This run uses the IHP SG13G2 PDK with a modified .lib file. The gates' delay, capacitance and power values were changed, so the results differ from those of the original IHP SG13G2. The other PDK files (.lef, .gds, wire RC) are unchanged.

**config.mk**
```make
export PLATFORM = ihp-sg13g2
export DESIGN_NAME = router_pkt_tx_flat
export DESIGN_NICKNAME = d
export VERILOG_FILES = /design/src/rtl/router_tx_pkg.sv /design/src/rtl/router_pkt_tx_if.sv /design/src/rtl/router_tx_buf.sv /design/src/rtl/router_pkt_tx.sv /design/src/flat_wrapper.sv
export SDC_FILE = /design/constraint.sdc
export NUM_CORES = 1
export LEC_CHECK = 0
export BUFFER_PORTS_ARGS = -buffer_cell sg13g2_buf_2
export CORE_UTILIZATION = 50
export CTS_CLUSTER_DIAMETER = 60
export DETAILED_ROUTE_END_ITERATION = 6
export GPL_ROUTABILITY_DRIVEN = 0
export LIB_FILES = /design/modified/sg13g2_stdcell_typ_1p20V_25C.lib
export PLACE_DENSITY = 0.76
export SYNTH_ARGS = -nofsm -noshare
export SYNTH_HDL_FRONTEND = slang
export SYNTH_SLANG_ARGS = --single-unit
```
**constraint.sdc**
```tcl
create_clock -name clk -period 1.48 [get_ports clk]
set_input_delay 0.222 -clock clk [delete_from_list [all_inputs] [get_ports clk]]
set_output_delay 0.222 -clock clk [all_outputs]
set_load 0.01 [all_outputs]
```
**src/rtl/router_tx_pkg.sv**
```systemverilog
// Shared types and constants for the router packet transmitter.
package router_tx_pkg;
    localparam int          MAX_LEN      = 63;
    localparam int          LEN_W        = 6;
    localparam int          ADDR_W       = 2;
    localparam logic [1:0]  ADDR_INVALID = 2'b11;

    typedef enum logic [2:0] {IDLE, HDR, PAY, PAR, CHK} tx_state_t;
endpackage

```
**src/rtl/router_pkt_tx_if.sv**
```systemverilog
// Load, start and router-side signals of the packet transmitter.
interface router_pkt_tx_if;
    logic                              ld_en;
    logic [7:0]                        ld_data;
    logic [router_tx_pkg::LEN_W-1:0]   ld_count;
    logic                              ld_full;
    logic                              start;
    logic [router_tx_pkg::ADDR_W-1:0]  dest;
    logic                              inj_err;
    logic                              busy_in;
    logic                              err_in;
    logic                              pkt_valid;
    logic [7:0]                        data_out;
    logic                              tx_active;
    logic                              done;
    logic                              tx_err;

    modport master (
        input  ld_en, ld_data, start, dest, inj_err, busy_in, err_in,
        output ld_count, ld_full, pkt_valid, data_out, tx_active, done, tx_err
    );
    modport slave (
        output ld_en, ld_data, start, dest, inj_err, busy_in, err_in,
        input  ld_count, ld_full, pkt_valid, data_out, tx_active, done, tx_err
    );
endinterface

```
**src/rtl/router_tx_buf.sv**
```systemverilog
// 63x8 payload store: append-only write port, indexed combinational read port.
module router_tx_buf
    import router_tx_pkg::*;
(
    input  logic             clk,
    input  logic             reset,
    input  logic             clr,
    input  logic             wr_en,
    input  logic [7:0]       wr_data,
    input  logic [LEN_W-1:0] rd_addr,
    output logic [7:0]       rd_data,
    output logic [LEN_W-1:0] count,
    output logic             full
);
    logic [7:0] mem [MAX_LEN];

    assign full    = (count == LEN_W'(MAX_LEN));
    // Reads past the end return 0 so the look-ahead address after the last byte is harmless.
    assign rd_data = (rd_addr < LEN_W'(MAX_LEN)) ? mem[rd_addr] : 8'h00;

    always_ff @(posedge clk or posedge reset) begin
        if (reset)                count <= '0;
        else if (clr)             count <= '0;
        else if (wr_en && !full)  count <= count + 1'b1;
    end

    always_ff @(posedge clk) begin
        if (wr_en && !full && !clr) mem[count] <= wr_data;
    end
endmodule

```
**src/rtl/router_pkt_tx.sv**
```systemverilog
// Packet transmitter: header {len,dest}, payload, parity, then an err_in check window.
module router_pkt_tx
    import router_tx_pkg::*;
#(
    parameter int ERR_WIN = 3
) (
    input  logic             clk,
    input  logic             reset,
    router_pkt_tx_if.master  bus
);
    localparam int CW = (ERR_WIN > 1) ? $clog2(ERR_WIN) : 1;

    tx_state_t        state;
    logic [LEN_W-1:0] pay_idx;
    logic [LEN_W-1:0] count;
    logic [7:0]       rd_data;
    logic [7:0]       parity;
    logic [7:0]       data_q;
    logic             valid_q, done_q, tx_err_q;
    logic             inj_q, err_sticky;
    logic [CW-1:0]    chk_cnt;
    logic             accept, consume, chk_last, wr_en;
    logic [LEN_W-1:0] rd_addr;
    logic [7:0]       par_next;

    assign accept   = (state == IDLE) && bus.start && (count != '0) && (bus.dest != ADDR_INVALID);
    assign consume  = !bus.busy_in;
    assign chk_last = (state == CHK) && (chk_cnt == CW'(ERR_WIN - 1));
    assign wr_en    = (state == IDLE) && bus.ld_en && !accept;
    // Look-ahead: the byte that will be presented after the current one is consumed.
    assign rd_addr  = (state == HDR) ? '0 : pay_idx + 1'b1;
    assign par_next = parity ^ data_q;

    router_tx_buf u_buf (
        .clk     (clk),
        .reset   (reset),
        .clr     (chk_last),
        .wr_en   (wr_en),
        .wr_data (bus.ld_data),
        .rd_addr (rd_addr),
        .rd_data (rd_data),
        .count   (count),
        .full    (bus.ld_full)
    );

    always_ff @(posedge clk or posedge reset) begin
        if (reset) begin
            state      <= IDLE;
            pay_idx    <= '0;
            parity     <= '0;
            data_q     <= '0;
            valid_q    <= 1'b0;
            done_q     <= 1'b0;
            tx_err_q   <= 1'b0;
            inj_q      <= 1'b0;
            err_sticky <= 1'b0;
            chk_cnt    <= '0;
        end else begin
            done_q   <= 1'b0;
            tx_err_q <= 1'b0;
            case (state)
                IDLE: if (accept) begin
                    state   <= HDR;
                    valid_q <= 1'b1;
                    data_q  <= {count, bus.dest};
                    parity  <= '0;
                    inj_q   <= bus.inj_err;
                    pay_idx <= '0;
                end
                HDR: if (consume) begin
                    parity <= par_next;
                    data_q <= rd_data;
                    state  <= PAY;
                end
                PAY: if (consume) begin
                    parity <= par_next;
                    if (pay_idx == count - 1'b1) begin
                        state   <= PAR;
                        valid_q <= 1'b0;
                        data_q  <= par_next ^ {7'b0, inj_q};
                    end else begin
                        pay_idx <= pay_idx + 1'b1;
                        data_q  <= rd_data;
                    end
                end
                PAR: if (consume) begin
                    state      <= CHK;
                    data_q     <= '0;
                    chk_cnt    <= '0;
                    err_sticky <= 1'b0;
                end
                CHK: begin
                    err_sticky <= err_sticky | bus.err_in;
                    if (chk_last) begin
                        done_q   <= 1'b1;
                        tx_err_q <= err_sticky | bus.err_in;
                        state    <= IDLE;
                    end else begin
                        chk_cnt <= chk_cnt + 1'b1;
                    end
                end
                default: state <= IDLE;
            endcase
        end
    end

    assign bus.ld_count  = count;
    assign bus.pkt_valid = valid_q;
    assign bus.data_out  = data_q;
    assign bus.tx_active = (state != IDLE);
    assign bus.done      = done_q;
    assign bus.tx_err    = tx_err_q;
endmodule
```
**src/flat_wrapper.sv**
```systemverilog
// flat-port wrapper written by rule: the top's interface ports become plain ports
module router_pkt_tx_flat import router_tx_pkg::*;
#(
    parameter int ERR_WIN = 3
)
  (clk, reset, bus_ld_en, bus_ld_data, bus_start, bus_dest, bus_inj_err, bus_busy_in, bus_err_in, bus_ld_count, bus_ld_full, bus_pkt_valid, bus_data_out, bus_tx_active, bus_done, bus_tx_err);
  router_pkt_tx_if bus_i ();
  input  logic clk;
  input  logic reset;
  input wire logic [$bits(bus_i.ld_en)-1:0] bus_ld_en;
  input wire logic [$bits(bus_i.ld_data)-1:0] bus_ld_data;
  input wire logic [$bits(bus_i.start)-1:0] bus_start;
  input wire logic [$bits(bus_i.dest)-1:0] bus_dest;
  input wire logic [$bits(bus_i.inj_err)-1:0] bus_inj_err;
  input wire logic [$bits(bus_i.busy_in)-1:0] bus_busy_in;
  input wire logic [$bits(bus_i.err_in)-1:0] bus_err_in;
  output wire logic [$bits(bus_i.ld_count)-1:0] bus_ld_count;
  output wire logic [$bits(bus_i.ld_full)-1:0] bus_ld_full;
  output wire logic [$bits(bus_i.pkt_valid)-1:0] bus_pkt_valid;
  output wire logic [$bits(bus_i.data_out)-1:0] bus_data_out;
  output wire logic [$bits(bus_i.tx_active)-1:0] bus_tx_active;
  output wire logic [$bits(bus_i.done)-1:0] bus_done;
  output wire logic [$bits(bus_i.tx_err)-1:0] bus_tx_err;
  assign bus_i.ld_en = bus_ld_en;
  assign bus_i.ld_data = bus_ld_data;
  assign bus_i.start = bus_start;
  assign bus_i.dest = bus_dest;
  assign bus_i.inj_err = bus_inj_err;
  assign bus_i.busy_in = bus_busy_in;
  assign bus_i.err_in = bus_err_in;
  assign bus_ld_count = bus_i.ld_count;
  assign bus_ld_full = bus_i.ld_full;
  assign bus_pkt_valid = bus_i.pkt_valid;
  assign bus_data_out = bus_i.data_out;
  assign bus_tx_active = bus_i.tx_active;
  assign bus_done = bus_i.done;
  assign bus_tx_err = bus_i.tx_err;
  router_pkt_tx #(.ERR_WIN(ERR_WIN)) u_core (.clk(clk), .reset(reset), .bus(bus_i));
endmodule
```
**ihp-sg13g2_excerpts/config.mk**
```make
# From ihp-sg13g2/config.mk (excerpt)
# The design's config.mk overrides what is set with ?=.
export DONT_USE_CELLS += \
sg13g2_lgcp_1 \
sg13g2_sighold \
sg13g2_slgcp_1 \
sg13g2_dfrbp_2
export IO_PLACER_V ?= Metal2
export IO_PLACER_H ?= Metal3
export MIN_ROUTING_LAYER    ?= Metal2
export MAX_ROUTING_LAYER    ?= Metal5
```
**ihp-sg13g2_excerpts/tech.lef**
```lef
# From ihp-sg13g2/lef/sg13g2_tech.lef (excerpt)
LAYER Metal2
  TYPE ROUTING ;
  DIRECTION VERTICAL ;
  PITCH 0.48 ;
  WIDTH 0.20 ;
END Metal2
LAYER Metal3
  TYPE ROUTING ;
  DIRECTION HORIZONTAL ;
  PITCH 0.42 ;
  WIDTH 0.20 ;
END Metal3
LAYER Metal4
  TYPE ROUTING ;
  DIRECTION VERTICAL ;
  PITCH 0.48 ;
  WIDTH 0.20 ;
END Metal4
LAYER Metal5
  TYPE ROUTING ;
  DIRECTION HORIZONTAL ;
  PITCH 0.42 ;
  WIDTH 0.20 ;
END Metal5
# From ihp-sg13g2/lef/sg13g2_stdcell.lef (excerpt)
SITE CoreSite
  CLASS CORE ;
  SIZE 0.48 BY 3.78 ;
END CoreSite
```
**ihp-sg13g2_excerpts/setRC.tcl**
```tcl
# From ihp-sg13g2/setRC.tcl (excerpt)
# Resistance in kohm and capacitance in pF, per um of wire. Final timing uses extracted values instead.
set_layer_rc -layer Metal2 -resistance 2.53519E-03 -capacitance 1.69121E-04
set_layer_rc -layer Metal3 -resistance 1.54329E-03 -capacitance 1.82832E-04
set_layer_rc -layer Metal4 -resistance 6.31424E-04 -capacitance 1.66454E-04
set_layer_rc -layer Metal5 -resistance 6.84051E-04 -capacitance 8.57431E-05
set_wire_rc -signal -resistance 2.07259E-03 -capacitance 1.73072E-04
set_wire_rc -clock -resistance 2.48603E-03 -capacitance 1.44812E-04
```
**ihp-sg13g2_excerpts/modified/cells.lib**
```liberty
/* modified .lib (not the original values) */
/* Excerpt of the modified library that the flow read. Cells: for some kinds of gate, the type with
   the most total area after synthesis of the first run. Some cells of the worst setup path after
   synthesis of the first run are included. Some of that path's arcs have their delay table, with
   only the index points near the path's slews and loads. Where several tables fit an arc's edges,
   the slowest sets its delay; tables that set no delay on this path are left out. The other tables
   are samples, cut to their first index points. Everything else is left out. */
/* /design/modified/sg13g2_stdcell_typ_1p20V_25C.lib (modified) */
library (sg13g2_stdcell_typ_1p20V_25C) {
  delay_model : table_lookup;
  capacitive_load_unit (1,pf);
  leakage_power_unit : "1pW";
  time_unit : "1ns";
  voltage_unit : "1V";
  nom_voltage : 1.2;
  power_lut_template (POWER_7x7ds1) {
    variable_1 : input_transition_time;
    variable_2 : total_output_net_capacitance;
  }
  lu_table_template (TIMING_DELAY_7x7ds1) {
    variable_1 : input_net_transition;
    variable_2 : total_output_net_capacitance;
  }
  power_lut_template (passive_POWER_7x1ds1) {
    variable_1 : input_transition_time;
  }
  cell (sg13g2_a221oi_1) {
    area : 14.5152;
    cell_leakage_power : 138.913;
    pin (Y) {
      direction : "output";
      function : "!((A1*A2)+(B1*B2)+C1)";
      max_capacitance : 0.3;
      timing () {
        related_pin : "B1";
        timing_sense : negative_unate;
        timing_type : combinational;
        when : "(A1 * !A2 * B2 * !C1)";
        cell_fall (TIMING_DELAY_7x7ds1) {
          index_1 ("0.0186, 0.0966, 0.174");
          index_2 ("0.001, 0.0234");
          values ( \
            "0.0315321, 0.0969747", \
            "0.0532923, 0.126178", \
            "0.0671438, 0.151952" \
          );
        }
      }
    }
    pin (A1) {
      direction : "input";
      capacitance : 0.00255123;
    }
    pin (A2) {
      direction : "input";
      capacitance : 0.00258212;
    }
    pin (B1) {
      direction : "input";
      capacitance : 0.0025151;
    }
    pin (B2) {
      direction : "input";
      capacitance : 0.00259771;
    }
    pin (C1) {
      direction : "input";
      capacitance : 0.00245607;
    }
  }
  cell (sg13g2_and2_1) {
    area : 9.072;
    cell_leakage_power : 145.867;
    pin (X) {
      direction : "output";
      function : "(A*B)";
      max_capacitance : 0.3;
      timing () {
        related_pin : "B";
        timing_sense : positive_unate;
        timing_type : combinational;
        cell_rise (TIMING_DELAY_7x7ds1) {
          index_1 ("0.0186, 0.0966");
          index_2 ("0.001, 0.0234, 0.039");
          values ( \
            "0.0581088, 0.11456, 0.150304", \
            "0.0834612, 0.140559, 0.176349" \
          );
        }
      }
    }
    pin (A) {
      direction : "input";
      capacitance : 0.00211032;
    }
    pin (B) {
      direction : "input";
      capacitance : 0.00210498;
    }
  }
  cell (sg13g2_buf_8) {
    area : 23.5872;
    cell_leakage_power : 408.687;
    pin (X) {
      direction : "output";
      function : "A";
      max_capacitance : 2.4;
      timing () {
        related_pin : "A";
        timing_sense : positive_unate;
        timing_type : combinational;
        cell_fall (TIMING_DELAY_7x7ds1) {
          index_1 ("0.0186, 0.0966");
          index_2 ("0.001, 0.1872");
          values ( \
            "0.0554759, 0.113154", \
            "0.0881742, 0.146917" \
          );
        }
      }
    }
    pin (A) {
      direction : "input";
      capacitance : 0.00676697;
    }
  }
  cell (sg13g2_dfrbpq_1) {
    area : 48.9888;
    cell_leakage_power : 377.782;
    pin (Q) {
      direction : "output";
      function : "IQ";
      max_capacitance : 0.3;
      timing () {
        related_pin : "CLK";
        timing_sense : non_unate;
        timing_type : rising_edge;
        cell_fall (TIMING_DELAY_7x7ds1) {
          index_1 ("0.0186, 0.0966");
          index_2 ("0.001, 0.0234");
          values ( \
            "0.157371, 0.2133", \
            "0.195732, 0.25179" \
          );
        }
      }
    }
    pin (CLK) {
      direction : "input";
      capacitance : 0.00301895;
      internal_power () {
        rise_power (passive_POWER_7x1ds1) {
          index_1 ("0.0186, 0.0966");
          values ( \
            "0.0110468, 0.0106605" \
          );
        }
      }
    }
    pin (D) {
      direction : "input";
      capacitance : 0.00154739;
    }
    pin (RESET_B) {
      direction : "input";
      capacitance : 0.00554446;
    }
    ff (IQ,IQN) {
      clear : "RESET_B'";
      clocked_on : "CLK";
      next_state : "D";
    }
  }
  cell (sg13g2_inv_1) {
    area : 5.4432;
    cell_leakage_power : 63.0032;
    pin (Y) {
      direction : "output";
      function : "!(A)";
      max_capacitance : 0.3;
      timing () {
        related_pin : "A";
        timing_sense : negative_unate;
        timing_type : combinational;
        cell_rise (TIMING_DELAY_7x7ds1) {
          index_1 ("0.0186, 0.0966");
          index_2 ("0.001, 0.0234, 0.039");
          values ( \
            "0.0133671, 0.055183, 0.0832891", \
            "0.0258917, 0.0827964, 0.112022" \
          );
        }
      }
    }
    pin (A) {
      direction : "input";
      capacitance : 0.0026954;
    }
  }
  cell (sg13g2_mux2_1) {
    area : 18.144;
    cell_leakage_power : 142.877;
    pin (X) {
      direction : "output";
      function : "(!S*A0)+(S*A1)";
      max_capacitance : 0.3;
      timing () {
        related_pin : "S";
        timing_sense : negative_unate;
        timing_type : combinational;
        when : "(A0 * !A1)";
        cell_rise (TIMING_DELAY_7x7ds1) {
          index_1 ("0.0186, 0.0966, 0.174");
          index_2 ("0.001, 0.0234");
          values ( \
            "0.0808934, 0.129363", \
            "0.104204, 0.152746", \
            "0.118701, 0.167225" \
          );
        }
      }
      internal_power () {
        related_pin : "S";
        rise_power (POWER_7x7ds1) {
          index_1 ("0.0186, 0.0966, 0.174");
          index_2 ("0.001, 0.0234");
          values ( \
            "0.0110737, 0.011538", \
            "0.0109622, 0.011403", \
            "0.0109242, 0.0112786" \
          );
        }
      }
    }
    pin (A0) {
      direction : "input";
      capacitance : 0.002002;
    }
    pin (A1) {
      direction : "input";
      capacitance : 0.00207692;
    }
    pin (S) {
      direction : "input";
      capacitance : 0.00363622;
    }
  }
  cell (sg13g2_nand2_1) {
    area : 7.2576;
    cell_leakage_power : 75.5584;
    pin (Y) {
      direction : "output";
      function : "!(A*B)";
      max_capacitance : 0.3;
    }
    pin (A) {
      direction : "input";
      capacitance : 0.00297251;
    }
    pin (B) {
      direction : "input";
      capacitance : 0.00306746;
    }
  }
  cell (sg13g2_nand3b_1) {
    area : 12.7008;
    pin (Y) {
      direction : "output";
      function : "!(!A_N*B*C)";
      max_capacitance : 0.3;
      timing () {
        related_pin : "A_N";
        timing_sense : positive_unate;
        timing_type : combinational;
        cell_fall (TIMING_DELAY_7x7ds1) {
          index_1 ("0.0186, 0.0966, 0.174");
          index_2 ("0.001, 0.0234");
          values ( \
            "0.0715792, 0.201214", \
            "0.101246, 0.230899", \
            "0.119504, 0.249226" \
          );
        }
      }
    }
    pin (A_N) {
      direction : "input";
      capacitance : 0.00228924;
    }
    pin (B) {
      direction : "input";
      capacitance : 0.00306228;
    }
    pin (C) {
      direction : "input";
      capacitance : 0.00307954;
    }
  }
  cell (sg13g2_nor2_1) {
    area : 7.2576;
    cell_leakage_power : 44.7787;
    pin (Y) {
      direction : "output";
      function : "!(A+B)";
      max_capacitance : 0.3;
    }
    pin (A) {
      direction : "input";
      capacitance : 0.00279743;
    }
    pin (B) {
      direction : "input";
      capacitance : 0.00268554;
    }
  }
  cell (sg13g2_nor3_2) {
    area : 16.3296;
    pin (Y) {
      direction : "output";
      function : "!(A+B+C)";
      max_capacitance : 0.6;
      timing () {
        related_pin : "A";
        timing_sense : negative_unate;
        timing_type : combinational;
        cell_rise (TIMING_DELAY_7x7ds1) {
          index_1 ("0.0186, 0.0966");
          index_2 ("0.001, 0.0468");
          values ( \
            "0.0551581, 0.216865", \
            "0.0749634, 0.238478" \
          );
        }
      }
    }
    pin (A) {
      direction : "input";
      capacitance : 0.00529891;
    }
    pin (B) {
      direction : "input";
      capacitance : 0.00529166;
    }
    pin (C) {
      direction : "input";
      capacitance : 0.0051261;
    }
  }
  cell (sg13g2_o21ai_1) {
    area : 9.072;
    cell_leakage_power : 131.706;
    pin (Y) {
      direction : "output";
      function : "!((A1+A2)*B1)";
      max_capacitance : 0.3;
      timing () {
        related_pin : "A1";
        timing_sense : negative_unate;
        timing_type : combinational;
        cell_rise (TIMING_DELAY_7x7ds1) {
          index_1 ("0.0186, 0.0966, 0.174");
          index_2 ("0.001, 0.0234");
          values ( \
            "0.0608258, 0.203501", \
            "0.086767, 0.232989", \
            "0.103634, 0.258226" \
          );
        }
      }
      internal_power () {
        related_pin : "B1";
        rise_power (POWER_7x7ds1) {
          index_1 ("0.0186, 0.0966, 0.174");
          index_2 ("0.001, 0.0234");
          values ( \
            "0.00186423, 0.00242956", \
            "0.00169541, 0.00216974", \
            "0.00185863, 0.00201051" \
          );
        }
      }
    }
    pin (A1) {
      direction : "input";
      capacitance : 0.00343898;
    }
    pin (A2) {
      direction : "input";
      capacitance : 0.00340741;
    }
    pin (B1) {
      direction : "input";
      capacitance : 0.00327382;
    }
  }
  cell (sg13g2_or4_1) {
    area : 14.5152;
    cell_leakage_power : 99.2872;
    pin (X) {
      direction : "output";
      function : "(A+B+C+D)";
      max_capacitance : 0.3;
      timing () {
        related_pin : "A";
        timing_sense : positive_unate;
        timing_type : combinational;
        cell_rise (TIMING_DELAY_7x7ds1) {
          index_1 ("0.0186, 0.0966");
          index_2 ("0.001, 0.0234, 0.039");
          values ( \
            "0.0466095, 0.0946618, 0.125149", \
            "0.0763347, 0.124281, 0.154779" \
          );
        }
      }
    }
    pin (A) {
      direction : "input";
      capacitance : 0.00230319;
    }
    pin (B) {
      direction : "input";
      capacitance : 0.00222246;
    }
    pin (C) {
      direction : "input";
      capacitance : 0.00219331;
    }
    pin (D) {
      direction : "input";
      capacitance : 0.00212024;
    }
  }
  cell (sg13g2_tiehi) {
    area : 7.2576;
    cell_leakage_power : 44.7109;
    pin (L_HI) {
      direction : "output";
      function : "1";
    }
  }
  cell (sg13g2_xnor2_1) {
    area : 14.5152;
    cell_leakage_power : 179.186;
    pin (Y) {
      direction : "output";
      function : "!(A^B)";
      max_capacitance : 0.3;
      timing () {
        related_pin : "A";
        timing_sense : non_unate;
        timing_type : combinational;
        cell_rise (TIMING_DELAY_7x7ds1) {
          index_1 ("0.0186, 0.0966");
          index_2 ("0.001, 0.0234, 0.039");
          values ( \
            "0.0435169, 0.149132, 0.221078", \
            "0.0655502, 0.174866, 0.247103" \
          );
        }
      }
    }
    pin (A) {
      direction : "input";
      capacitance : 0.00573423;
    }
    pin (B) {
      direction : "input";
      capacitance : 0.00519008;
    }
  }
}
```
The following results are with the modified .lib, not the original.
Cells and area after synthesis of the first run, for the excerpt's cell types
{"cell": "dfrbpq_1", "count": 542, "area_um2": 26551.9}
{"cell": "mux2_1", "count": 592, "area_um2": 10741.2}
{"cell": "o21ai_1", "count": 194, "area_um2": 1760.0}
{"cell": "buf_8", "count": 56, "area_um2": 1320.9}
{"cell": "a221oi_1", "count": 73, "area_um2": 1059.6}
{"cell": "nand2_1", "count": 137, "area_um2": 994.3}
{"cell": "nor2_1", "count": 109, "area_um2": 791.1}
{"cell": "xnor2_1", "count": 19, "area_um2": 275.8}
{"cell": "and2_1", "count": 27, "area_um2": 244.9}
{"cell": "inv_1", "count": 45, "area_um2": 244.9}
{"cell": "or4_1", "count": 8, "area_um2": 116.1}
{"cell": "nand3b_1", "count": 8, "area_um2": 101.6}
{"cell": "nor3_2", "count": 5, "area_um2": 81.6}
{"cell": "tiehi", "count": 1, "area_um2": 7.3}
{"cell": "other types (22)", "count": 665, "area_um2": 7056.9}
{"cell": "total", "count": 2481, "area_um2": 51348.2}

Cell delays on the worst setup path before layout of the first run
Ideal clock, no wire load.
{"block": "synth_launch", "path_kind": "register -> register", "launch_clock_arrival_ns": 0.0000}
{"cell": "dfrbpq_1", "pins": "CLK to Q", "edge_in_out": "rise to fall", "input_transition_ns": 0.0000, "fanout": 2, "output_load_pF": 0.0232, "arc_delay_ns": 0.2037}
{"cell": "buf_16", "pins": "A to X", "edge_in_out": "fall to fall", "input_transition_ns": 0.0798, "fanout": 10, "output_load_pF": 0.0338, "arc_delay_ns": 0.0864}
{"cell": "nor3_2", "pins": "A to Y", "edge_in_out": "fall to rise", "input_transition_ns": 0.0214, "fanout": 1, "output_load_pF": 0.0069, "arc_delay_ns": 0.0766}
{"cell": "buf_8", "pins": "A to X", "edge_in_out": "rise to rise", "input_transition_ns": 0.0659, "fanout": 9, "output_load_pF": 0.0408, "arc_delay_ns": 0.0832}
{"cell": "a221oi_1", "pins": "B1 to Y", "edge_in_out": "rise to fall", "input_transition_ns": 0.0313, "fanout": 1, "output_load_pF": 0.0028, "arc_delay_ns": 0.0404}
{"cell": "buf_4", "pins": "A to X", "edge_in_out": "fall to fall", "input_transition_ns": 0.0426, "fanout": 5, "output_load_pF": 0.0185, "arc_delay_ns": 0.0758}
{"cell": "nand3b_1", "pins": "A_N to Y", "edge_in_out": "fall to fall", "input_transition_ns": 0.0263, "fanout": 3, "output_load_pF": 0.0131, "arc_delay_ns": 0.1447}
{"cell": "nor2_2", "pins": "B to Y", "edge_in_out": "fall to rise", "input_transition_ns": 0.1263, "fanout": 1, "output_load_pF": 0.0069, "arc_delay_ns": 0.0623}
{"cell": "buf_8", "pins": "A to X", "edge_in_out": "rise to rise", "input_transition_ns": 0.0511, "fanout": 8, "output_load_pF": 0.0331, "arc_delay_ns": 0.0742}
{"cell": "and2_1", "pins": "B to X", "edge_in_out": "rise to rise", "input_transition_ns": 0.0275, "fanout": 1, "output_load_pF": 0.0069, "arc_delay_ns": 0.0758}
{"cell": "buf_8", "pins": "A to X", "edge_in_out": "rise to rise", "input_transition_ns": 0.0359, "fanout": 5, "output_load_pF": 0.0298, "arc_delay_ns": 0.0665}
{"cell": "nand2_2", "pins": "B to Y", "edge_in_out": "rise to fall", "input_transition_ns": 0.0256, "fanout": 1, "output_load_pF": 0.0066, "arc_delay_ns": 0.0452}
{"cell": "buf_8", "pins": "A to X", "edge_in_out": "fall to fall", "input_transition_ns": 0.0330, "fanout": 8, "output_load_pF": 0.0288, "arc_delay_ns": 0.0701}
{"cell": "mux2_1", "pins": "S to X", "edge_in_out": "fall to rise", "input_transition_ns": 0.0236, "fanout": 1, "output_load_pF": 0.0015, "arc_delay_ns": 0.0835}
{"block": "synth_capture", "arrival_ns": 1.1885, "t_required_ns": 1.3624, "path_slack_ns": 0.1739}

The following results are with the modified .lib, not the original.
==> results of run 1 <==
[area by class of cell]
class | count | area share
flip-flops and latches | 542 | 0.4307
clock inverters | 4 | 0.0008238
clock buffers | 107 | 0.07508
multi-input cells | 1581 | 0.3398
repair buffers | 609 | 0.09009
inverters | 47 | 0.004207
tie cells | 504 | 0.05931
[repair_timing]
action                     CTS  global route
pin swaps                   31            62
setup buffers               26            52
setup endpoints to repair  228           277
resized for setup           87           112
[placed cells by master, fill, tap and decap left out, types with 11 or more instances in the layout]
master             n
sg13g2_nor3_1     35
sg13g2_o21ai_1   194
sg13g2_a22oi_1    29
sg13g2_nand4_1    11
sg13g2_and3_1     17
sg13g2_tiehi     504
sg13g2_xnor2_1    19
sg13g2_a21oi_1    88
sg13g2_nand2b_1   28
sg13g2_a221oi_1   73
sg13g2_buf_1     333
sg13g2_inv_1      45
sg13g2_nor2b_1    12
sg13g2_buf_16     99
sg13g2_and2_1     22
sg13g2_buf_4      41
sg13g2_nor2_2     11
sg13g2_dfrbpq_1  537
sg13g2_buf_2     210
sg13g2_buf_8      33
sg13g2_nand3_1    68
sg13g2_a21o_1     16
sg13g2_nand2_1   124
sg13g2_nor4_1     11
sg13g2_mux2_1    592
sg13g2_nor2_1    102
sg13g2_mux4_1     19
sg13g2_nand2_2    44
[synthesized netlist by cell type, types with 18 or more instances]
library cell     count
sg13g2_a21oi_1      92
sg13g2_and2_1       27
sg13g2_nand3_1      68
sg13g2_inv_1        45
sg13g2_buf_4        55
sg13g2_buf_2        84
sg13g2_a221oi_1     73
sg13g2_buf_8        56
sg13g2_a22oi_1      29
sg13g2_xnor2_1      19
sg13g2_nand2b_1     29
sg13g2_buf_1       114
sg13g2_mux4_1       19
sg13g2_nor3_1       39
sg13g2_mux2_1      592
sg13g2_dfrbpq_1    542
sg13g2_nand2_2      31
sg13g2_nand2_1     137
sg13g2_o21ai_1     194
sg13g2_and3_1       18
sg13g2_nor2_1      109
[metal layers]
| metal | wire length, µm | share of wire | vias to the layer above |
|---|---|---|---|
| Metal5 | 707 | 0.0057 | - |
| Metal2 | 57640 | 0.47 | 10551 |
| Metal1 | - | - | 10496 |
| Metal4 | 10910 | 0.089 | 73 |
| Metal3 | 53790 | 0.44 | 1322 |
[sequential cells by signal, summed over array words and instances, names as in the netlist, 2 cells and up]
signal and cells:
u_core.chk_cnt 2, u_core.bus.data_out 8, u_core.u_buf.mem 504, u_core.pay_idx 6, u_core.u_buf.count 6, u_core.parity 8, u_core.state 3
[power groups by stage]
stage          Clock (mW)  Combinational, mW  Sequential (mW)
2_1_floorplan           0               7.97             24.9
3_3_place_gp            0               10.5             25.5
3_5_place_dp            0               10.7             25.6
4_1_cts              17.4               11.2             25.4
5_1_grt              18.0               12.8             25.7
6_report             17.5               12.2             25.5
[logic make-up after synthesis]
logic type | after synthesis | share of synthesized area
flip-flops | 542 | 0.5171
buffers and inverters | 357 | 0.07816
other | 1 | 0.0001413
multiplexers | 611 | 0.2233
AO/OA/AOI/OAI | 405 | 0.08150
AND/OR/NAND/NOR | 541 | 0.09304
XOR/XNOR | 24 | 0.006784
[through the flow]
| stage | TNS, ns | instances | instance area (µm²) | worst slack (ns) |
|---|---|---|---|---|
| 4_1_cts | -0.02122 | 3348 | 60760 | -0.02122 |
| 5_1_grt | -0.9254 | 3394 | 61670 | -0.1277 |
| 6_report | -0.3160 | 3394 | 61670 | -0.07698 |
| 2_1_floorplan | 0 | 2984 | 55000 | 0.1739 |
| 3_3_place_gp | -3.273 | 3212 | 55500 | -0.2120 |
| 3_5_place_dp | -8.619 | 3212 | 55500 | -0.2247 |
[path summary, 6_finish.rpt]
check,from,end,slack [ns],depth (start not counted)
setup / recovery,u_core.pay_idx[1]$_DFFE_PP0P_,u_core.bus.data_out[6]$_DFFE_PP0P_,-0.08,13
hold / removal,bus_inj_err,u_core.inj_q$_DFFE_PP0P_,0.12,2
setup reg to reg,u_core.pay_idx[1]$_DFFE_PP0P_,u_core.bus.data_out[6]$_DFFE_PP0P_,-0.08,13
hold reg to reg,u_core.u_buf.mem[33][3]$_DFFE_PP_,u_core.u_buf.mem[33][3]$_DFFE_PP_,0.28,1
max in group asynchronous,reset,u_core.state[2]$_DFFE_PP0P_,0.71,4
min in group asynchronous,reset,u_core.parity[6]$_DFFE_PP0P_,0.28,2
==> impl_metrics.tcl, run 1 <==
set metrics [dict create \
    setup_repair_after_global_routing_missed_its_margin "yes" \
    p_int_mw 43.31 \
    detailroute.via_count 22442 \
    grt_antenna_before_repair 1 \
    rows 84 \
    floorplan.io_pins 36 \
    htree_levels 4 \
    wl_um 123000 \
    final-max-slew-violation-count 0 \
    critPathLaunchType "register" \
    clk_latency_ns 0.26 \
    violated_checks "max-fanout violations, negative setup slack" \
    grt_use_metal3 0.1943 \
    grt.metal4_usage 0.01229 \
    via_per_inst 6.612 \
    sequentialPowerShare 0.462 \
    synthDominantCellAreaShare 0.5171 \
    yosys_warnings 1 \
    flow.area_growth_from_synthesis_pct 20.10 \
    initial_core_util 0.5051 \
    seq_area_mm2 0.02656 \
    post_cts_hold_buffer_count 0 \
    power_per_cell_area_mw_per_mm2 894.1 \
    yosys_cell_types 36 \
    kind_of_end_point_of_the_critical_path "register" \
    die_area_mm2 0.1264 \
    critical_path_required_ns 1.62 \
    worstPathArrival_ns 1.70 \
    cts_max_path_buffers 3 \
    power.share.clock 0.317 \
    crit_buf_inv 5 \
    number_of_storage_elements_in_the_synthesis_netlist 542 \
    numCtsBuffers 89 \
    multi_input_comb_area_mm2 0.02095 \
    timing.max_slew.rel_slack 0.8776 \
    die_height_um 355.5 \
    final_core_area_utilization 0.6066 \
    critical-path-top-delay-family "compound AO/OA/AOI/OAI gates" \
    leakage_nw 2222 \
    ir_worst_vdd_uv 43380 \
    n_antenna_cell 0 \
    worst-path-max-fanout 8 \
    synth.largest_area_cell "sg13g2_dfrbpq_1" \
    fin_total_pwr_mw 55.14 \
    run_status "finished with violations" \
    buffer_ports.inserted 35 \
    gr-usage-all-layers 0.1229 \
    power.share.switching 0.2145 \
    postLayoutSetupSlackWorst_ns -0.07698 \
    final_net_count 3391 \
    fin_crit_ns 1.557 \
    layout_worst_path_cycle_share 1.052 \
    slowest_delay_ns 0.18 \
    total_switching_power_mw 11.83 \
    grt_overflow 0 \
    syn-cell-area_mm2 0.05135 \
    tightestPinTransition_ns 0.3069 \
    clkSlewWorstSetupHoldPaths_ns 0.02 \
    drt_first_pass_iters 5 \
    global_route_wire_length_before_repair_um 177400 \
    holdCritPathClass "in -> reg" \
    final_layout_size_suffix_gt1_frac 0.1405 \
    yosys_most_used_dff "sg13g2_dfrbpq_1" \
    cap_violations 0 \
    syn_inst 2481 \
    setup_viols_final 8 \
    wire_per_inst_um 36.25 \
    cts_tree "done" \
    critical_path_class "reg -> reg" \
    synthesis.area_per_instance_um2 20.70 \
    dp_hpwl_um 93770 \
    numClockSinks 542 \
    detail_route.iter0.violations 1852 \
    finalClockSkew_ns 0.003959 \
    cell_with_the_largest_stage_delay_on_the_worst_path "sg13g2_dfrbpq_1" \
    core_area_mm2 0.1017 \
    globalRoutemetal2Util 0.2944 \
    pwr-share-comb 0.221 \
    synth.area.top_cells "sg13g2_dfrbpq_1 (52%), sg13g2_mux2_1 (21%), sg13g2_o21ai_1 (3.4%)" \
    timing.fmax_ghz 0.6423 \
    synth_sequential_area_ratio 0.5171 \
    antenna_violating_nets_post_route 0 \
    final_hold_viol_count 0 \
    drc 0 \
    filler_cell_count 4757 \
    clock-root-buffer "sg13g2_buf_16" \
    fanout_violations 1 \
    top_usage_layer "Metal2" \
    nWellTaps 0 \
    hold-worst-slack_ns 0.1171 \
    grt_max_degree 17 \
    die_x_um 355.5 \
    first_global_vias 22218 \
    cells_along_the_critical_path "buf_2 > buf_4 > buf_8 > xnor2_1 > nand3_1 > a221oi_1 > nand3_1 > buf_2 > buf_4 > o21ai_1 > a22oi_1 > o21ai_1 > a21o_1" \
]
Note: power is estimated with default switching activity, not from simulation.
==> run 2, diff against run 1 <==
CORE_UTILIZATION = 45   (was 50)
PLACE_DENSITY = 0.7   (was 0.76)
The following results are with the modified .lib, not the original.
==> run 2 against run 1 <==
Against the previous run: the flow still finishes with violations (max-fanout violations, negative setup slack); clock power is 2% higher; largest cell class unchanged; hold slack worse by 0.0024 ns; clock-buffer cell count grew 7; via count down 3.2%; routed wire length down 4.0%; sequential share of layout area hardly changed; critical path type unchanged; final area shrank 0.11%; critical path depth fell by 1; highest routed layer unchanged; sequential power about the same; die area grew 10%; first-iteration DRC count fell by 9.6%.
==> impl_metrics.tcl, run 2 (synthesis results as in run 1) <==
set metrics [dict create \
    tightestPinTransition_ns 0.3237 \
    critical_path_class "reg -> reg" \
    setup_tns_ns -0.2206 \
    filler_cell_count 5765 \
    setup_viols_final 7 \
    power.share.clock 0.324 \
    regMostFlops "u_core.u_buf.mem" \
    flow.area_growth_from_synthesis_pct 19.97 \
    crit_end "u_core.bus.data_out[1]$_DFFE_PP0P_" \
    cts_tree "done" \
    timing.max_slew.rel_slack 0.8709 \
    total_switching_power_mw 11.66 \
    post-route-cell-area_mm2 0.06160 \
    pwr-share-comb 0.217 \
    max_reg_flops 504 \
    multi_input_comb_area_mm2 0.02092 \
    slowest_delay_ns 0.21 \
    numClockSinks 542 \
    final_layout_size_suffix_gt1_frac 0.1386 \
    violated_checks "max-fanout violations, negative setup slack" \
    numCtsBuffers 92 \
    final-max-slew-violation-count 0 \
    core_area_mm2 0.1122 \
    grt_antenna_before_repair 0 \
    dp_hpwl_um 91470 \
    fin_crit_ns 1.534 \
    holdCritPathClass "in -> reg" \
    fin_total_pwr_mw 55.19 \
    critical_path.reg2reg.startpoint "u_core.pay_idx[1]$_DFFE_PP0P_" \
    grt_max_degree 17 \
    gr-usage-all-layers 0.1094 \
    fanout_violations 1 \
    worstPathArrival_ns 1.68 \
    power_per_cell_area_mw_per_mm2 895.9 \
    die_x_um 372.8 \
    initial_core_util 0.4575 \
    cells_along_the_critical_path "buf_4 > buf_4 > buf_2 > nor2b_1 > buf_1 > a221oi_1 > a21oi_1 > a21oi_1 > a21oi_1 > a221oi_1 > or4_1 > a22oi_1" \
    drc 0 \
    critical_path_required_ns 1.63 \
    antenna_violating_nets_post_route 0 \
    commonest_non_fill_non_tap_cell_in_the_layout "sg13g2_mux2_1" \
    layout_worst_path_cycle_share 1.037 \
    final_hold_viol_count 0 \
    drt_first_pass_iters 5 \
    setup_repair_after_global_routing_missed_its_margin "yes" \
    cap_violations 0 \
    die_area_mm2 0.1390 \
    timing.fmax_ghz 0.6519 \
    detailroute.via_count 21729 \
    crit_path_frequent_cell "sg13g2_a21oi_1" \
    clk_latency_ns 0.29 \
    critPathLaunchType "register" \
    finalClockSkew_ns 0.02351 \
    grt_overflow 0 \
    leakage_nw 2702 \
    global_route_wire_length_before_repair_um 173600 \
    cts_max_path_buffers 3 \
    sequentialPowerShare 0.459 \
    die_height_um 372.8 \
    nWellTaps 0 \
    commonest_cells_after_routing_fill_and_taps_aside "sg13g2_mux2_1 (592), sg13g2_dfrbpq_1 (536), sg13g2_tiehi (504)" \
    wire_per_inst_um 34.98 \
    critical_path.startpoint "u_core.pay_idx[1]$_DFFE_PP0P_" \
    run_status "finished with violations" \
    p_int_mw 43.53 \
    ir_worst_vdd_uv 16570 \
    htree_levels 4 \
    cell_with_the_largest_stage_delay_on_the_worst_path "sg13g2_a221oi_1" \
    final_net_count 3365 \
    seq_area_mm2 0.02656 \
    buffer_ports.inserted 35 \
    dpl_worst_slack_ns -0.1889 \
    detail_route.iter0.violations 1675 \
    cell_area_after_placement_mm2 0.05554 \
    n_antenna_cell 0 \
    reg2reg_capture_point "u_core.bus.data_out[1]$_DFFE_PP0P_" \
    kind_of_end_point_of_the_critical_path "register" \
    via_per_inst 6.436 \
    first_global_vias 22263 \
    ff2ff_path_depth 12 \
    rows 88 \
    clkSlewWorstSetupHoldPaths_ns 0.02 \
    postLayoutSetupSlackWorst_ns -0.05405 \
    wl_um 118100 \
    power.share.switching 0.2112 \
    clock-root-buffer "sg13g2_buf_16" \
    post_cts_hold_buffer_count 0 \
    floorplan.io_pins 36 \
    worst-r2r-setup-slack_ns -0.05 \
    final_core_area_utilization 0.5488 \
    worst-path-max-fanout 8 \
]
==> run 2: cell count changes in the layout (fill, tap and decap cells not counted), moves of 3 or more <==
cell and delta:
sg13g2_buf_2 -7, sg13g2_buf_1 -21, sg13g2_and2_2 -3, sg13g2_inv_4 +3, sg13g2_buf_4 +6, sg13g2_nand2_1 +5
sg13g2_and2_1 +3, sg13g2_nand2_2 -5
==> run 2: metrics by stage <==
step / hold slack (ns) / cells
after floorplan: 0.2601 / 2984
after global placement: 0.2646 / 3217
after detailed placement: 0.2738 / 3217
after CTS: 0.08117 / 3350
after global routing: 0.05828 / 3376
final: 0.1147 / 3376
==> run 2: layer usage <==
layer / wire, µm / GRT usage
Metal2: 56380 / 0.2558
Metal3: 53320 / 0.1800
Metal4: 7903 / 0.008121
Metal5: 492 / 0.0006421
==> run 2: worst max-delay path, delay by kind of cell, from the launching register on <==
kind                   cells  cell delay [ns]
AOI/OAI and AO/OA          6             0.59
buffers and inverters      4             0.41
and+or+nand+nor            2             0.21
DFF                        1             0.19
==> run 2: what timing repair did <==
item / CTS / global route
pin swaps: 17 / 55
setup endpoints to repair: 34 / 198
setup buffers: 11 / 30
gates resized for setup: 73 / 114
==> run 2: layout make-up <==
class                           count  share of cell area
Clock buffer                      114             0.07711
Clock inverter                      8            0.001649
Inverter                           47            0.004212
Multi-Input combinational cell   1581              0.3396
Sequential cell                   542              0.4312
Tie cell                          504             0.05938
Timing Repair Buffer              580             0.08686
==> run 2: power groups by stage <==
stage          clock network, mW  logic, mW  registers (mW)
3_5_place_dp                   0       10.7            25.5
5_1_grt                     18.5       12.7            25.6
3_3_place_gp                   0       10.5            25.3
4_1_cts                     17.9       11.1            25.3
6_report                    17.9       12.0            25.3
2_1_floorplan                  0       7.97            24.9
==> run 2: how the worst min path moves through the flow <==
| stage | start | endpoint | slack, ns | cells past startpoint |
|---|---|---|---|---|
| global placement | u_core.chk_cnt[1]$_DFFE_PP0P_ | u_core.chk_cnt[1]$_DFFE_PP0P_ | 0.26 | 2 |
| detailed placement | u_core.chk_cnt[1]$_DFFE_PP0P_ | u_core.chk_cnt[1]$_DFFE_PP0P_ | 0.27 | 2 |
| floorplan | u_core.u_buf.mem[50][6]$_DFFE_PP_ | u_core.u_buf.mem[50][6]$_DFFE_PP_ | 0.26 | 2 |
| global route | bus_inj_err | u_core.inj_q$_DFFE_PP0P_ | 0.06 | 2 |
| CTS | bus_inj_err | u_core.inj_q$_DFFE_PP0P_ | 0.08 | 2 |
| finish | bus_inj_err | u_core.inj_q$_DFFE_PP0P_ | 0.11 | 2 |
==> run 3, diff against run 2 <==
SKIP_CTS_REPAIR_TIMING = 1   (was default)
The following results are with the modified .lib, not the original.
==> run 3 against run 2 <==
Against the previous run: the run still ends with max-fanout violations, negative setup slack unresolved; critical path type unchanged; combinational power about the same; utilization decreased by 0.13 points; clock-buffer cell count did not move; register-to-register slack barely moved.
==> impl_metrics.tcl, run 3 (synthesis results as in run 1) <==
set metrics [dict create \
    setup_repair_after_global_routing_missed_its_margin "yes" \
    wl_metal3_um 53320 \
    grt_overflow 0 \
    cts_tree "done" \
    global_route_wire_length_before_repair_um 173200 \
    gr-usage-all-layers 0.1092 \
    critical_path_required_ns 1.62 \
    rows 88 \
    detail_route.iter0.violations 1642 \
    regMostFlops "u_core.u_buf.mem" \
    clkSlewWorstSetupHoldPaths_ns 0.02 \
    worst-path-max-fanout 8 \
    core_area_mm2 0.1122 \
    ir_worst_vdd_uv 16330 \
    drc 0 \
    critical_path_class "reg -> reg" \
    post-route-cell-area_mm2 0.06146 \
    grt.metal4_usage 0.008785 \
    setup_viols_final 6 \
    commonest_cells_after_routing_fill_and_taps_aside "sg13g2_mux2_1 (592), sg13g2_dfrbpq_1 (537), sg13g2_tiehi (504)" \
    final_hold_viol_count 0 \
    die_area_mm2 0.1390 \
    initial_core_util 0.4575 \
    finalClockSkew_ns 0.02233 \
    max_reg_flops 504 \
    cell_area_after_placement_mm2 0.05554 \
    htree_levels 4 \
    wl_metal2_um 56980 \
    cap_violations 0 \
    via_per_inst 6.384 \
    grt_max_degree 17 \
    wl_um 118100 \
    worstPathArrival_ns 1.66 \
    fanout_violations 1 \
    timing.max_slew.rel_slack 0.8703 \
    violated_checks "max-fanout violations, negative setup slack" \
    nWellTaps 0 \
    clk_latency_ns 0.29 \
    power_per_cell_area_mw_per_mm2 896.0 \
    die_height_um 372.8 \
    fin_crit_ns 1.523 \
    multi_input_comb_area_mm2 0.02092 \
    drt_first_pass_iters 4 \
    final_core_area_utilization 0.5475 \
    first_global_vias 22214 \
    n_antenna_cell 0 \
    detailroute.via_count 21571 \
    seq_area_mm2 0.02656 \
    flow.area_growth_from_synthesis_pct 19.68 \
    clock-root-buffer "sg13g2_buf_16" \
    postLayoutSetupSlackWorst_ns -0.04327 \
    floorplan.io_pins 36 \
    kind_of_end_point_of_the_critical_path "register" \
    cts_max_path_buffers 3 \
    numCtsBuffers 92 \
    hold-worst-slack_ns 0.1135 \
    tightestPinTransition_ns 0.3253 \
    holdCritPathClass "in -> reg" \
    buffer_ports.inserted 35 \
    final-max-slew-violation-count 0 \
    detailroute.wirelength.metal4_um 7308 \
    dp_hpwl_um 91470 \
    critPathLaunchType "register" \
    leakage_nw 2704 \
    final_layout_size_suffix_gt1_frac 0.1364 \
    numClockSinks 542 \
    timing.fmax_ghz 0.6565 \
    die_x_um 372.8 \
    commonest_non_fill_non_tap_cell_in_the_layout "sg13g2_mux2_1" \
    fin_total_pwr_mw 55.07 \
    layout_worst_path_cycle_share 1.029 \
    grt_use_metal3 0.1801 \
    grt_antenna_before_repair 0 \
    globalRoutemetal2Util 0.2546 \
    run_status "finished with violations" \
    wire_per_inst_um 34.94 \
    filler_cell_count 5792 \
    antenna_violating_nets_post_route 0 \
    top_usage_layer "Metal2" \
    final_net_count 3368 \
]
-- run 3: cell count changes in the layout (fill, tap and decap cells not counted), sizes merged --
cell,delta
buf,+3
-- run 3: path summary, 6_finish.rpt --
path,startpoint,endpoint,slack [ns],depth (start not counted)
worst max-delay path,u_core.pay_idx[0]$_DFFE_PP0P_,u_core.bus.data_out[2]$_DFFE_PP0P_,-0.04,10
worst max register to register,u_core.pay_idx[0]$_DFFE_PP0P_,u_core.bus.data_out[2]$_DFFE_PP0P_,-0.04,10
worst min-delay path,bus_inj_err,u_core.inj_q$_DFFE_PP0P_,0.11,2
worst min register to register,u_core.u_buf.mem[43][0]$_DFFE_PP_,u_core.u_buf.mem[43][0]$_DFFE_PP_,0.28,1
min in group asynchronous,reset,u_core.bus.data_out[1]$_DFFE_PP0P_,0.26,2
max in group asynchronous,reset,u_core.u_buf.count[1]$_DFFE_PP0P_,0.75,4
-- run 3: area by class of cell --
class,count,share of cell area
clock buffers,114,0.07729
inverters,47,0.004222
clock inverters,8,0.001653
multi-input cells,1581,0.3404
flip-flops and latches,542,0.4322
tie cells,504,0.05952
repair buffers,583,0.08473
-- run 3: metal layers --
layer / vias up / part of all wire
Metal5: - / 0.0038
Metal4: 33 / 0.062
Metal3: 889 / 0.45
Metal2: 10201 / 0.48
Metal1: 10448 / -
-- run 3: where the power goes --
part,internal [mW],switching (mW)
registers,24.2,1.13
clock network,13.3,4.64
logic,5.92,5.90
-- run 3: through the flow --
step	cells	setup TNS [ns]	setup WS, ns
floorplan	2984	0	0.1739
global placement	3217	-1.299	-0.1751
detailed placement	3217	-1.867	-0.1889
CTS	3339	-1.779	-0.2076
global route	3379	-0.4377	-0.09690
finish	3379	-0.1848	-0.04327
-- run 3: critical path: stages (launching register included) --
cell	delay [ns]
sg13g2_dfrbpq_2	0.18
sg13g2_buf_4	0.09
sg13g2_inv_2	0.02
sg13g2_buf_1	0.16
sg13g2_nand2_2	0.20
sg13g2_buf_1	0.16
sg13g2_o21ai_1	0.11
sg13g2_a21oi_1	0.05
sg13g2_a221oi_1	0.20
sg13g2_or4_1	0.14
sg13g2_nand3_1	0.08
